--- src/rtl/bank_spi_loader.sv ---
// SPI-slave (mode 0) loader that writes MSB-first bytes into a bank's port B at addresses 0, 1, 2, ...
// Optional feature macro: LOADER_CHECKSUM_EN adds a modulo-2^DATA_WIDTH sum of the written words.
module bank_spi_loader #(
    parameter int ADDR_WIDTH = 13,
    parameter int DATA_WIDTH = 8,
    parameter int DATA_DEPTH = 1024
) (
    input  logic                  clk,
    input  logic                  rst_n,
    input  logic                  load_start,
    input  logic                  spi_sclk,
    input  logic                  spi_cs_n,
    input  logic                  spi_mosi,
    output logic [ADDR_WIDTH-1:0] addr_b,
    output logic [DATA_WIDTH-1:0] data_b,
    output logic                  wrenb,
    output logic                  csen,
    output logic                  busy,
    output logic                  done,
    output logic                  overflow,
    output logic [ADDR_WIDTH:0]   word_cnt
`ifdef LOADER_CHECKSUM_EN
    ,
    output logic [DATA_WIDTH-1:0] checksum
`endif
);

    localparam int CNT_W = $clog2(DATA_WIDTH + 1);
    localparam logic [CNT_W-1:0] BIT_LAST = CNT_W'(DATA_WIDTH - 1);
    localparam logic [ADDR_WIDTH:0] WORD_LAST = (ADDR_WIDTH + 1)'(DATA_DEPTH - 1);

    typedef enum logic [2:0] {IDLE, ARMED, SHIFT, WRITE, DONE} state_t;

    state_t state, state_nx;

    logic sclk_p0, sclk_p1, sclk_p2, sclk_rise_p3;
    logic cs_p0, cs_p1, cs_p2, cs_rise_p3;
    logic mosi_p0, mosi_p1, mosi_p2;

    logic [DATA_WIDTH-1:0] shift_reg;
    logic [CNT_W-1:0]      bit_cnt;
    logic [ADDR_WIDTH-1:0] addr;
    logic                  full;

    // Synchronizers (p0/p1), edge history (p2) and registered edge pulses (p3).
    // mosi_p2 lines up with the sclk edge that sclk_rise_p3 reports.
    always_ff @(posedge clk or negedge rst_n) begin
        if (!rst_n) begin
            sclk_p0      <= 1'b0;
            sclk_p1      <= 1'b0;
            sclk_p2      <= 1'b0;
            sclk_rise_p3 <= 1'b0;
            cs_p0        <= 1'b1;
            cs_p1        <= 1'b1;
            cs_p2        <= 1'b1;
            cs_rise_p3   <= 1'b0;
            mosi_p0      <= 1'b0;
            mosi_p1      <= 1'b0;
            mosi_p2      <= 1'b0;
        end else begin
            sclk_p0      <= spi_sclk;
            sclk_p1      <= sclk_p0;
            sclk_p2      <= sclk_p1;
            sclk_rise_p3 <= sclk_p1 & ~sclk_p2;
            cs_p0        <= spi_cs_n;
            cs_p1        <= cs_p0;
            cs_p2        <= cs_p1;
            cs_rise_p3   <= cs_p1 & ~cs_p2;
            mosi_p0      <= spi_mosi;
            mosi_p1      <= mosi_p0;
            mosi_p2      <= mosi_p1;
        end
    end

    always_ff @(posedge clk or negedge rst_n) begin
        if (!rst_n) state <= IDLE;
        else        state <= state_nx;
    end

    always_comb begin
        state_nx = state;
        case (state)
            IDLE:  if (load_start) state_nx = ARMED;
            ARMED: if (!cs_p1) state_nx = SHIFT;
            SHIFT: begin
                if (cs_rise_p3)
                    state_nx = DONE;
                else if (sclk_rise_p3 && bit_cnt == BIT_LAST)
                    state_nx = WRITE;
            end
            // A chip-select release seen during the write still lets the word land first.
            WRITE: state_nx = (word_cnt == WORD_LAST || cs_p1) ? DONE : SHIFT;
            DONE:  state_nx = IDLE;
            default: state_nx = IDLE;
        endcase
    end

    assign wrenb = (state == WRITE);
    assign csen  = (state == WRITE);
    assign done  = (state == DONE);
    assign busy  = (state == ARMED) || (state == SHIFT) || (state == WRITE);

    always_ff @(posedge clk or negedge rst_n) begin
        if (!rst_n) begin
            shift_reg <= '0;
            bit_cnt   <= '0;
            addr      <= '0;
            addr_b    <= '0;
            data_b    <= '0;
            word_cnt  <= '0;
            overflow  <= 1'b0;
            full      <= 1'b0;
`ifdef LOADER_CHECKSUM_EN
            checksum  <= '0;
`endif
        end else begin
            case (state)
                IDLE: begin
                    if (load_start) begin
                        addr     <= '0;
                        word_cnt <= '0;
                        overflow <= 1'b0;
                        full     <= 1'b0;
`ifdef LOADER_CHECKSUM_EN
                        checksum <= '0;
`endif
                    end else if (full && !cs_p1 && sclk_rise_p3) begin
                        overflow <= 1'b1;
                    end
                end
                ARMED: bit_cnt <= '0;
                SHIFT: begin
                    if (sclk_rise_p3 && !cs_rise_p3) begin
                        shift_reg <= {shift_reg[DATA_WIDTH-2:0], mosi_p2};
                        bit_cnt   <= bit_cnt + CNT_W'(1);
                        // Present the completed word on port B for the write cycle.
                        if (bit_cnt == BIT_LAST) begin
                            data_b <= {shift_reg[DATA_WIDTH-2:0], mosi_p2};
                            addr_b <= addr;
                        end
                    end
                end
                WRITE: begin
                    addr     <= addr + ADDR_WIDTH'(1);
                    word_cnt <= word_cnt + (ADDR_WIDTH + 1)'(1);
                    bit_cnt  <= '0;
                    if (word_cnt == WORD_LAST) full <= 1'b1;
`ifdef LOADER_CHECKSUM_EN
                    checksum <= checksum + data_b;
`endif
                end
                default: ;
            endcase
        end
    end

endmodule

--- config.mk ---
export PLATFORM = ihp-sg13g2
export DESIGN_NAME = bank_spi_loader
export DESIGN_NICKNAME = d
export VERILOG_FILES = /design/src/rtl/bank_spi_loader.sv
export SDC_FILE = /design/constraint.sdc
export NUM_CORES = 1
export LEC_CHECK = 0
export ABC_CLOCK_PERIOD_IN_PS = 2600
export BUFFER_PORTS_ARGS = -buffer_cell sg13g2_buf_2
export CAP_MARGIN = 20
export CORE_AREA = 24 24 163 139
export DETAILED_ROUTE_END_ITERATION = 8
export DIE_AREA = 0 0 187 163
export SETUP_SLACK_MARGIN = 0.2
export SLEW_MARGIN = 20
export SYNTH_ARGS = -nofsm -noshare
export SYNTH_HDL_FRONTEND = slang
export SYNTH_SLANG_ARGS = --single-unit
--- constraint.sdc ---
create_clock -name clk -period 2.6 [get_ports clk]
set_clock_uncertainty 0.15 [all_clocks]
set_input_delay 0.52 -clock clk [delete_from_list [all_inputs] [get_ports clk]]
set_output_delay 0.52 -clock clk [all_outputs]
set_load 0.05 [all_outputs]
Yosys cells after proc, flatten, opt, wreduce, memory -nomap -nowiden
Index checks and enable logic that the tools add are counted.
Widths: inputs -> output; s select.
- input bits: 6
- output and inout port bits: 40
- register bits after elaboration: 75
- bitwise logic cells: 4
- add/subtract/negate cells: 3
- multiplexer cells: 17
- eq/ne operators: 11
- reduce and logical (&&, ||, !) cells: 21
- operators by type and width (cell ; count):
    $pmux 14 s2 ; 1
    $pmux 13 s2 ; 1
    $mux 3 ; 5
    $add 14x1->14 const B ; 1
    $eq 14x10->1 const B ; 1
    $mux 14 ; 1
    $add 13x1->13 const B ; 1
    $mux 13 ; 1
    $pmux 3 s4 ; 1
    $reduce_and 3->1 ; 3
    $pmux 4 s2 ; 1
    $reduce_and 2->1 ; 4
    $eq 3x2->1 const B ; 2
    $reduce_bool 2->1 ; 3
    $add 4x1->4 const B ; 1
    $eq 4x3->1 const B ; 1
    $logic_and 1x1->1 ; 4
    $mux 1 ; 4
    $mux 4 ; 1
    $ne 2x1->1 const B ; 2
    $ne 2x2->1 const B ; 2
    $eq 3x1->1 const B ; 1
    $eq 3x3->1 const B ; 1
    $logic_not 3->1 ; 1
    7 further kinds ; 12

Depth between registers and ports, before layout
Gate-level depths: netlist (run 1).
- depth in word-level cells: 5
- depth in mapped cells: 8
- gate-level depth less buffers: 4

Worst setup path after synthesis (run 1)
OpenSTA, ideal clock, no wires.
- path kind: reg2out
- start point: register state[0]
- end point: output wrenb
- required time: 1.930 ns
- cell stages (with the launch flop): 7
- path buffers: 4
- arrival time: 1.005 ns
- slack: 0.925 ns
- cells stage by stage: dfrbpq_1 > buf_4 > nand3b_1 > buf_1 > inv_1 > buf_2 > buf_1
- longest elaborated chain between the ends: 1
- RTL lines (element ; RTL line ; source):
    from (decl) ; 34 ; state_t state, state_nx;
    from (signal assigned) ; 77 ; else state <= state_nx;
    $eq 3x2->1 ; -- ;
    to (decl) ; 16 ; output logic wrenb,
No other way between the ends.

Worst setup path in the final report (run 1)
- start point: register state[2]
- end point: output csen
- longest elaborated chain between the ends: 1
- RTL lines (element ; RTL line ; source):
    $eq 3x2->1 ; 99 ; assign csen = (state == WRITE);
    to (decl) ; 17 ; output logic csen,
No other way between the ends.

==> results of run 1 <==
-- layer usage --
| layer | global-route usage [%] | routed length (µm) | vias to the layer above |
|---|---|---|---|
| Metal1 | - | - | 1275 |
| Metal2 | 10.53 | 4999 | 1046 |
| Metal3 | 7.716 | 4707 | 22 |
| Metal4 | 0 | 61 | 2 |
| Metal5 | 0 | 3 | - |
-- cells by family after synthesis --
family          synth area share, %
mux                           9.552
flops                         60.45
buf+inv                       4.717
xor+xnor                     0.4776
compound gates                9.461
simple gates                  15.34
-- cell type report --
cell class	count	area, µm²
fillers	876	7945
flip-flops and latches	75	3674
multi-input cells	190	2117
clock buffers	17	749.3
repair buffers	72	606.0
inverters	16	87.09
clock inverters	5	27.22
-- stage by stage --
stage	hold WS [ns]	util (%)
floorplan	0.03358	-
global placement	0.03394	42.64
detailed placement	0.03422	42.64
CTS	0.03702	47.75
global route	0.03368	47.75
finish	0.03811	47.75
-- Yosys cell counts --
master | count | area, µm²
dfrbpq_1 | 75 | 3674
mux2_1 | 32 | 580.6
o21ai_1 | 28 | 254.0
nand2_1 | 19 | 137.9
nand3_1 | 17 | 154.2
inv_1 | 16 | 87.09
a21oi_1 | 15 | 136.1
nor2_1 | 13 | 94.35
a21o_1 | 12 | 152.4
nor3_1 | 9 | 81.65
nor4_1 | 9 | 97.98
buf_1 | 6 | 43.55
nand4_1 | 6 | 65.32
or4_1 | 6 | 87.09
or3_1 | 5 | 63.50
buf_4 | 4 | 58.06
a22oi_1 | 3 | 32.55
buf_2 | 3 | 27.22
buf_8 | 3 | 70.76
nand2b_1 | 3 | 27.22
and2_1 | 2 | 18.14
and3_1 | 2 | 25.40
nand3b_1 | 2 | 25.40
nor2b_1 | 2 | 18.14
xor2_1 | 2 | 29.03
and4_1 | 1 | 14.52
nor2b_2 | 1 | 12.70
or2_1 | 1 | 9.072
-- where the power goes --
part | switching [mW] | internal, mW | total (mW)
Combinational | 0.286 | 0.137 | 0.423
Sequential | 0.0655 | 1.69 | 1.75
Clock | 0.372 | 0.924 | 1.30
-- worst max-delay path, cell delays in order (launching register included) --
cell and delay [ns]:
dfrbpq_1 0.23, nand3b_1 0.28, inv_1 0.19, buf_1 0.17, buf_2 0.18
-- layout by cell type (no fill, tap or decap), types with 3 or more instances in the layout --
cell and instances:
nand2b_1 3, buf_16 16, nand4_1 6, nor3_1 9, buf_1 26, a21oi_1 15
or3_1 5, a21o_1 12, nand3_1 17, nor4_1 9, mux2_1 32, o21ai_1 28
nor2_1 13, inv_1 21, a22oi_1 3, dfrbpq_1 75, nand2_1 19, buf_2 46
or4_1 6
-- worst min-delay path by stage --
stage	cells past startpoint	slack, ns	to	start
after detailed placement	0	0.03	mosi_p2	mosi_p1
after global placement	0	0.03	mosi_p1	mosi_p0
after floorplan	0	0.03	cs_p1	cs_p0
after global routing	0	0.03	mosi_p2	mosi_p1
after CTS	0	0.04	mosi_p2	mosi_p1
final	0	0.04	mosi_p2	mosi_p1
==> results_dict.tcl, run 1 <==
set metrics [dict create \
    core_um2 15210 \
    ant_nets 0 \
    endpoint "csen" \
    start_util_pct 39.97 \
    largest_register "word_cnt" \
    final_area_um2 7261 \
    track_usage_pct 4.492 \
    route.detailed.drc 0 \
    synth_seq_cells 75 \
    die_area_um2 30480 \
    wl_um 9770 \
    clock_latency_ns 0.29 \
    setup_viol_count_final 0 \
    rr_startpoint "state[1]" \
    overflow 0 \
    synth_seq_area_share_pct 60.45 \
    yosysWarnings 1 \
    cts_tree "done" \
    reg2reg_to "word_cnt[6]" \
    final_max_slew_viol_count 0 \
    clkSinkCount 75 \
    fp.dieH_um 163 \
    final_cells 375 \
    reg_top3 "word_cnt (14), addr (13), addr_b (13)" \
    drt-wirelength-per-cell_um 26.05 \
    hold_buffers 0 \
    largest_register_ffs 14 \
    worstPathArrival_ns 1.34 \
    area_delta_synth_final_pct 19.46 \
    endpoint_kind "output port" \
    peakVddDrop_v 0.006701 \
    place_hpwl_um 7258 \
    nets 378 \
    cts_root_buf "buf_8" \
    power_density_nw_per_um2 478.4 \
    hold_path_class "flip-flop to flip-flop" \
    drv_cap 0 \
    r2r_slack_ns 0.94 \
    finalHoldViolations 0 \
    grt_pass1_wl_um 15240 \
    postCtsSetupRepairBufs 0 \
    io_pins 46 \
    numCtsBuffers 17 \
    p_leak_nw 541.5 \
    grt_max_degree 17 \
    via_count 2345 \
    outcome "complete, but fails checks" \
    viasPerCell 6.253 \
    rows 29 \
    synth_cell_type_count 28 \
    synth_area_um2 6078 \
    finalCritPeriodShare_pct 77.38 \
    max_clock_freq_mhz 497.0 \
    ctsLongestPathBuffers 2 \
    place_area_um2 6485 \
    nWellTaps 0 \
    dp_slack_ns 0.8369 \
    drtPass1Iterations 4 \
    syn_area_per_cell_um2 20.47 \
    grt_antenna_before_repair 0 \
    worstSetupPathType "flip-flop to output port" \
    crit_path_start "state[2]" \
    n_antenna_cell 0 \
    drive_gt1_share_pct 17.07 \
    cp_max_fo 8 \
    critPathLaunchType "flip-flop" \
    die_x_um 187 \
    port_buffers 45 \
    power_mw 3.474 \
    worstRegToRegCells 6 \
    cp.required_ns 1.93 \
    drt_iter0_markers 125 \
    place_inst 353 \
    htreeDepth 4 \
    postLayoutSetupSlackWorst_ns 0.5881 \
    slew-limit-headroom_pct 83.16 \
    gp_congestion 0.4934 \
    tns_ns 0 \
    grt_pass1_vias 2389 \
    drv_fanout 1 \
    synthesis.nets 303 \
    clkTransAtPathRegs_ns 0.03 \
    period_needed_ns 2.012 \
    cts_resized 0 \
    worstMarginPinSlew_ns 0.4223 \
    grt_setup_unrepaired "false" \
    failed_checks "max-fanout violations" \
    syn_inst 297 \
]
No activity file was read; power rests on OpenSTA's default activity.
==> inputs of run 2 (changes only) <==
- ABC_CLOCK_PERIOD_IN_PS: 2600 -> 2000
- clock period: 2.6 -> 2 ns (I/O delays scaled with it)
==> run 2 against run 1 <==
  * The run still ends with max-fanout violations unresolved
  * Non-clock buffer count is 6 higher
  * First-iteration DRC count is 32% higher
  * Total power increased by 31%
  * Count of clock-buffer cells in the layout unchanged
  * Via count rose by 2.6%
  * Hold slack gained 0.0036 ns
  * Sequential power rose by 31%
  * Sequential share of layout area fell by 0.35 points
  * Die area is the same
==> results_dict.tcl, run 2 (synthesized netlist as in run 1, its figures left out) <==
set metrics [dict create \
    clockPowerShare_pct 37.5 \
    p_comb_share_pct 12.2 \
    crit_path_start "state[2]" \
    worstPathArrival_ns 1.04 \
    layout_commonest_cell "dfrbpq_1" \
    rows 29 \
    drt_iter0_markers 165 \
    ant_nets 0 \
    viasPerCell 6.315 \
    slew-limit-headroom_pct 87.48 \
    cts_tree "done" \
    drv_fanout 1 \
    drive_gt1_share_pct 16.54 \
    final_max_slew_viol_count 0 \
    worstPathCellList "nand3b_1 > inv_1 > buf_2" \
    fp.dieH_um 163 \
    drtPass1Iterations 4 \
    cts_root_buf "buf_8" \
    clock_latency_ns 0.30 \
    route.metal3.wl_um 4872 \
    worstMarginPinSlew_ns 0.3139 \
    route.detailed.drc 0 \
    endpoint "csen" \
    outcome "complete, but fails checks" \
    ctsLongestPathBuffers 2 \
    cts_resized 0 \
    track_usage_pct 4.824 \
    worstHoldStart "mosi_p0" \
    port_buffers 45 \
    place_hpwl_um 7657 \
    p_sw_mw 0.9731 \
    worstRegToRegCells 5 \
    period_needed_ns 1.593 \
    drt-wirelength-per-cell_um 27.03 \
    start_util_pct 39.97 \
    die_area_um2 30480 \
    core_um2 15210 \
    tns_ns 0 \
    critPathMaxStageDelay_ns 0.23 \
    overflow 0 \
    reg_top3 "word_cnt (14), addr (13), addr_b (13)" \
    final_cells 381 \
    endpoint_kind "output port" \
    via_count 2406 \
    p_leak_nw 546.0 \
    rr_startpoint "state[0]" \
    setup_viol_count_final 0 \
    cp.required_ns 1.45 \
    place_inst 358 \
    max_clock_freq_mhz 627.9 \
    most-common-layout-cells "dfrbpq_1, buf_2, mux2_1, buf_1, o21ai_1" \
    critPathLaunchType "flip-flop" \
    area_delta_synth_final_pct 20.30 \
    reg2reg_to "addr_b[6]" \
    drt-metal2-wl_um 5247 \
    worstSetupPathType "flip-flop to output port" \
    n_antenna_cell 0 \
    finalHoldViolations 0 \
    clkTransAtPathRegs_ns 0.03 \
    final_area_um2 7312 \
    seq_power_share_pct 50.3 \
    power_density_nw_per_um2 623.0 \
    numCtsBuffers 17 \
    switching_share_pct 21.36 \
    gp_congestion 0.4960 \
    fill_cells 847 \
    peakVddDrop_v 0.006420 \
    clkSinkCount 75 \
    grt_setup_unrepaired "false" \
    finalCritPeriodShare_pct 79.63 \
    largest_register_ffs 14 \
    place_area_um2 6519 \
    htreeDepth 4 \
    r2r_slack_ns 0.52 \
    failed_checks "max-fanout violations" \
    grt_max_degree 17 \
    postLayoutSetupSlackWorst_ns 0.4073 \
    hold_path_class "flip-flop to flip-flop" \
    nWellTaps 0 \
    die_x_um 187 \
    io_pins 46 \
    drv_cap 0 \
    grt_pass1_wl_um 16140 \
    largest_register "word_cnt" \
    intPower_mw 3.582 \
    grt_antenna_before_repair 0 \
    cp_slowest_cell "dfrbpq_1" \
    power_mw 4.555 \
    grt_pass1_vias 2435 \
    nets 384 \
    cp_max_fo 7 \
    wl_metal4_um 179 \
    dp_slack_ns 0.5306 \
    wl_um 10300 \
]
==> run 2: cell count changes in the layout (fill, tap and decap cells not counted) <==
cell,delta
buf_1,+6
buf_2,-1
dlygate4sd3_1,+1
==> run 2: area by class of cell <==
class / instances / area (µm²) / area share, %
Timing Repair Buffer: 78 / 656.8 / 8.983
Multi-Input combinational cell: 190 / 2117 / 28.96
Inverter: 16 / 87.09 / 1.191
Clock inverter: 5 / 27.22 / 0.3722
Clock buffer: 17 / 749.3 / 10.25
Sequential cell: 75 / 3674 / 50.25
==> run 2: power by group through the flow <==
stage / logic [mW] / clock network (mW) / registers, mW
finish: 0.554 / 1.71 / 2.29
global route: 0.617 / 1.80 / 2.31
CTS: 0.558 / 1.73 / 2.29
detailed placement: 0.554 / 0 / 2.31
global placement: 0.545 / 0 / 2.30
floorplan: 0.388 / 0 / 2.32
==> run 2: through the flow <==
| step | utilization [%] | hold WS (ns) |
|---|---|---|
| 3_3_place_gp | 42.87 | 0.03397 |
| 4_1_cts | 47.98 | 0.02799 |
| 2_1_floorplan | - | 0.03358 |
| 5_1_grt | 48.09 | 0.01686 |
| 6_report | 48.09 | 0.04171 |
| 3_5_place_dp | 42.87 | 0.03422 |
==> run 2: critical path: cells and delay by family, from the launching register on <==
kind | cells | cell delay [ns]
buffers and inverters | 2 | 0.35
AND/OR/NAND/NOR | 1 | 0.16
flip-flops | 1 | 0.23
==> run 2: repair_timing <==
action	in CTS	in global routing
hold buffers	0	1
setup buffers	0	0
endpoints found under the hold margin	0	1
==> run 2: metal layers <==
layer	vias up	share of wire (%)	track usage, %
Metal2	1077	51	11.34
Metal5	-	0	0
Metal1	1283	-	-
Metal3	46	47	8.261
Metal4	0	1.7	0
==> run 2: how the worst min path moves through the flow <==
stage / to / slack (ns) / depth (start not counted)
5_1_grt: sclk_p0 / 0.02 / 1
3_3_place_gp: mosi_p1 / 0.03 / 0
2_1_floorplan: cs_p1 / 0.03 / 0
4_1_cts: mosi_p0 / 0.03 / 1
3_5_place_dp: mosi_p1 / 0.03 / 0
6_report: mosi_p1 / 0.04 / 0
==> inputs of run 3 (changes only) <==
- ABC_AREA: unset -> 1
- ABC_CLOCK_PERIOD_IN_PS: 2000 -> 1300
- CORE_AREA: 24 24 163 139 -> 24 24 160 136
- DIE_AREA: 0 0 187 163 -> 0 0 184 160
- clock period: 2 -> 1.3 ns (I/O delays scaled with it)
==> run 3 against run 2 <==
  * The flow finishes with violations (max-fanout violations, negative setup slack)
  * Area after synthesis fell by 4.3%
  * Die area is 3.4% lower
  * Clock power barely moved
  * Final cell count up 46%
  * Hold slack better by 0.0010 ns
  * Sequential share of layout area shrank 10 points
  * Final area grew 28%
  * Flip-flop and latch count unchanged
  * Non-clock buffer count increased by 116
  * Critical endpoint is now state[1]
  * Largest cell class unchanged
  * Largest power group unchanged
==> results_dict.tcl, run 3 <==
set metrics [dict create \
    worstRegToRegCells 15 \
    synth-simple-area-share_pct 18.68 \
    start_util_pct 40.47 \
    max_clock_freq_mhz 652.8 \
    hold_path_class "flip-flop to flip-flop" \
    finalCritPeriodShare_pct 117.8 \
    synth-compound-area-share_pct 10.47 \
    synth.most_common_cell "dfrbpq_1" \
    drtPass1Iterations 4 \
    slew-limit-headroom_pct 91.11 \
    synth_xor_area_share_pct 0 \
    clkTransAtPathRegs_ns 0.04 \
    ctsLongestPathBuffers 2 \
    syn_inst 340 \
    synth_comb_area_leader "simple AND/OR/NAND/NOR gates" \
    cts_tree "done" \
    track_usage_pct 5.954 \
    grt_pass1_wl_um 19870 \
    endpoint_kind "flip-flop" \
    synth.area.mux_share_pct 0.9355 \
    core_um2 14380 \
    yosysWarnings 1 \
    viasPerCell 5.580 \
    n_antenna_cell 0 \
    fp.dieH_um 160 \
    critPathMaxStageDelay_ns 0.20 \
    cp.required_ns 1.36 \
    p_leak_nw 420.1 \
    reg2reg_to "state[1]" \
    largest_register "word_cnt" \
    final_max_slew_viol_count 0 \
    syn_area_per_cell_um2 17.11 \
    synth_top_cell_area_share_pct 63.14 \
    reg_top3 "word_cnt (14), addr (13), addr_b (13)" \
    drv_cap 0 \
    failed_checks "max-fanout violations, negative setup slack" \
    grt_max_degree 17 \
    finalHoldViolations 0 \
    worstPathArrival_ns 1.59 \
    final_area_um2 9395 \
    clock_latency_ns 0.34 \
    drv_fanout 1 \
    gp_congestion 0.4979 \
    worstSetupPathType "flip-flop to flip-flop" \
    synthesis.nets 346 \
    synth_common_cells "dfrbpq_1, nand2_1, inv_1, o21ai_1, nand3_1" \
    cts_root_buf "buf_4" \
    synth_seq_area_share_pct 63.14 \
    die_x_um 184 \
    most-common-layout-cells "buf_1, buf_8, inv_1, o21ai_1, nand2_1" \
    cp_common_cell "buf_1" \
    cp_max_fo 2 \
    largest_register_ffs 14 \
    ys.flop_type "dfrbpq_1" \
    clkSinkCount 75 \
    synth_area_um2 5819 \
    area_delta_synth_final_pct 61.46 \
    wl_um 13660 \
    final_cells 557 \
    grt_setup_unrepaired "true" \
    drive_gt1_share_pct 40.22 \
    place_hpwl_um 7875 \
    place_inst 425 \
    worstHoldStart "mosi_p0" \
    port_buffers 45 \
    holdPathEnd "mosi_p1" \
    grt_antenna_before_repair 0 \
    route.detailed.drc 0 \
    layout_commonest_cell "buf_1" \
    hold_ws_ns 0.04275 \
    r2r_slack_ns -0.23 \
    final_util_pct 65.35 \
    die_area_um2 29440 \
    synth_seq_cells 75 \
    overflow 0 \
    nets 550 \
    numCtsBuffers 17 \
    worstPathCellList "inv_4 > nor2_2 > buf_1 > buf_1 > buf_1 > buf_1 > buf_1 > buf_2 > buf_2 > buf_1 > buf_1 > buf_1 > buf_1 > nand3_1 > a21oi_1" \
    dp_slack_ns -0.04472 \
    setup_viol_count_final 34 \
    nWellTaps 0 \
    postLayoutSetupSlackWorst_ns -0.2319 \
    via_count 3108 \
    place_area_um2 6635 \
    critPathLaunchType "flip-flop" \
    hold_depth 0 \
    multi_input_area_um2 1936 \
    rows 28 \
    outcome "complete, but fails checks" \
    io_pins 46 \
    power_density_nw_per_um2 834.4 \
    worstMarginPinSlew_ns 0.2228 \
    peakVddDrop_v 0.008545 \
    period_needed_ns 1.532 \
    cp_slowest_cell "dfrbpq_2" \
    ant_nets 0 \
    rr_startpoint "state[0]" \
    drt_iter0_markers 211 \
    grt_pass1_vias 3066 \
    yosys.area.top_type "dfrbpq_1" \
    drt-wirelength-per-cell_um 24.52 \
    fill_cells 637 \
    synth.area.top_cells "dfrbpq_1, nand2_1, o21ai_1" \
    seq_area_um2 3745 \
    htreeDepth 4 \
    synth_cell_type_count 23 \
]
-- run 3: power breakdown --
part | switching [mW] | internal (mW)
clock | 0.655 | 1.03
sequential | 0.118 | 3.50
combinational | 1.22 | 1.33
-- run 3: metrics by stage --
stage / power [mW] / TNS (ns)
floorplan: 4.377 / -0.3114
global placement: 4.700 / 0
detailed placement: 4.727 / -0.1462
CTS: 7.200 / -1.120
global route: 8.169 / -7.190
finish: 7.840 / -4.103
-- run 3: cell families (layout without fill, tap and decap cells) --
family,count (synthesis),count (layout)
buffers and inverters,67,284
DFF,75,75
muxes,3,3
and+or+nand+nor,129,129
AOI/OAI and AO/OA,66,66
-- run 3: critical path, delay by kind of cell, from the launching register on --
family | cells | cell delay, ns
compound gates | 1 | 0.09
flops | 1 | 0.20
buf+inv | 12 | 0.82
simple gates | 2 | 0.14
-- run 3: worst max-delay path by stage --
stage,slack (ns),to,depth (start not counted),startpoint
2_1_floorplan,-0.07,state[2],8,word_cnt[1]
3_3_place_gp,0.02,word_cnt[13],8,word_cnt[3]
6_report,-0.23,state[1],15,state[0]
3_5_place_dp,-0.04,word_cnt[13],8,word_cnt[3]
5_1_grt,-0.32,state[1],15,state[0]
4_1_cts,-0.12,addr[9],13,state[0]
-- run 3: layout make-up --
cell class	instances	share of cell area [%]
Clock buffer	27	4.944
Sequential cell	75	39.86
Timing Repair Buffer	194	30.40
Clock inverter	5	0.2897
Inverter	58	3.901
Multi-Input combinational cell	198	20.61
-- run 3: per-layer routing --
metal   vias up  GRT usage [%]  routed length [µm]
Metal1     1587              -                   -
Metal4        5         0.1953                 651
Metal3       94          9.796                5485
Metal2     1422          14.29                7489
Metal5        -              0                  31
-- run 3: timing repair --
action	in CTS	in global routing
setup endpoints to repair	97	103
resized for setup	134	113
setup buffers	61	36
endpoints found under the hold margin	3	0
hold buffers	3	0
pin swaps	28	31
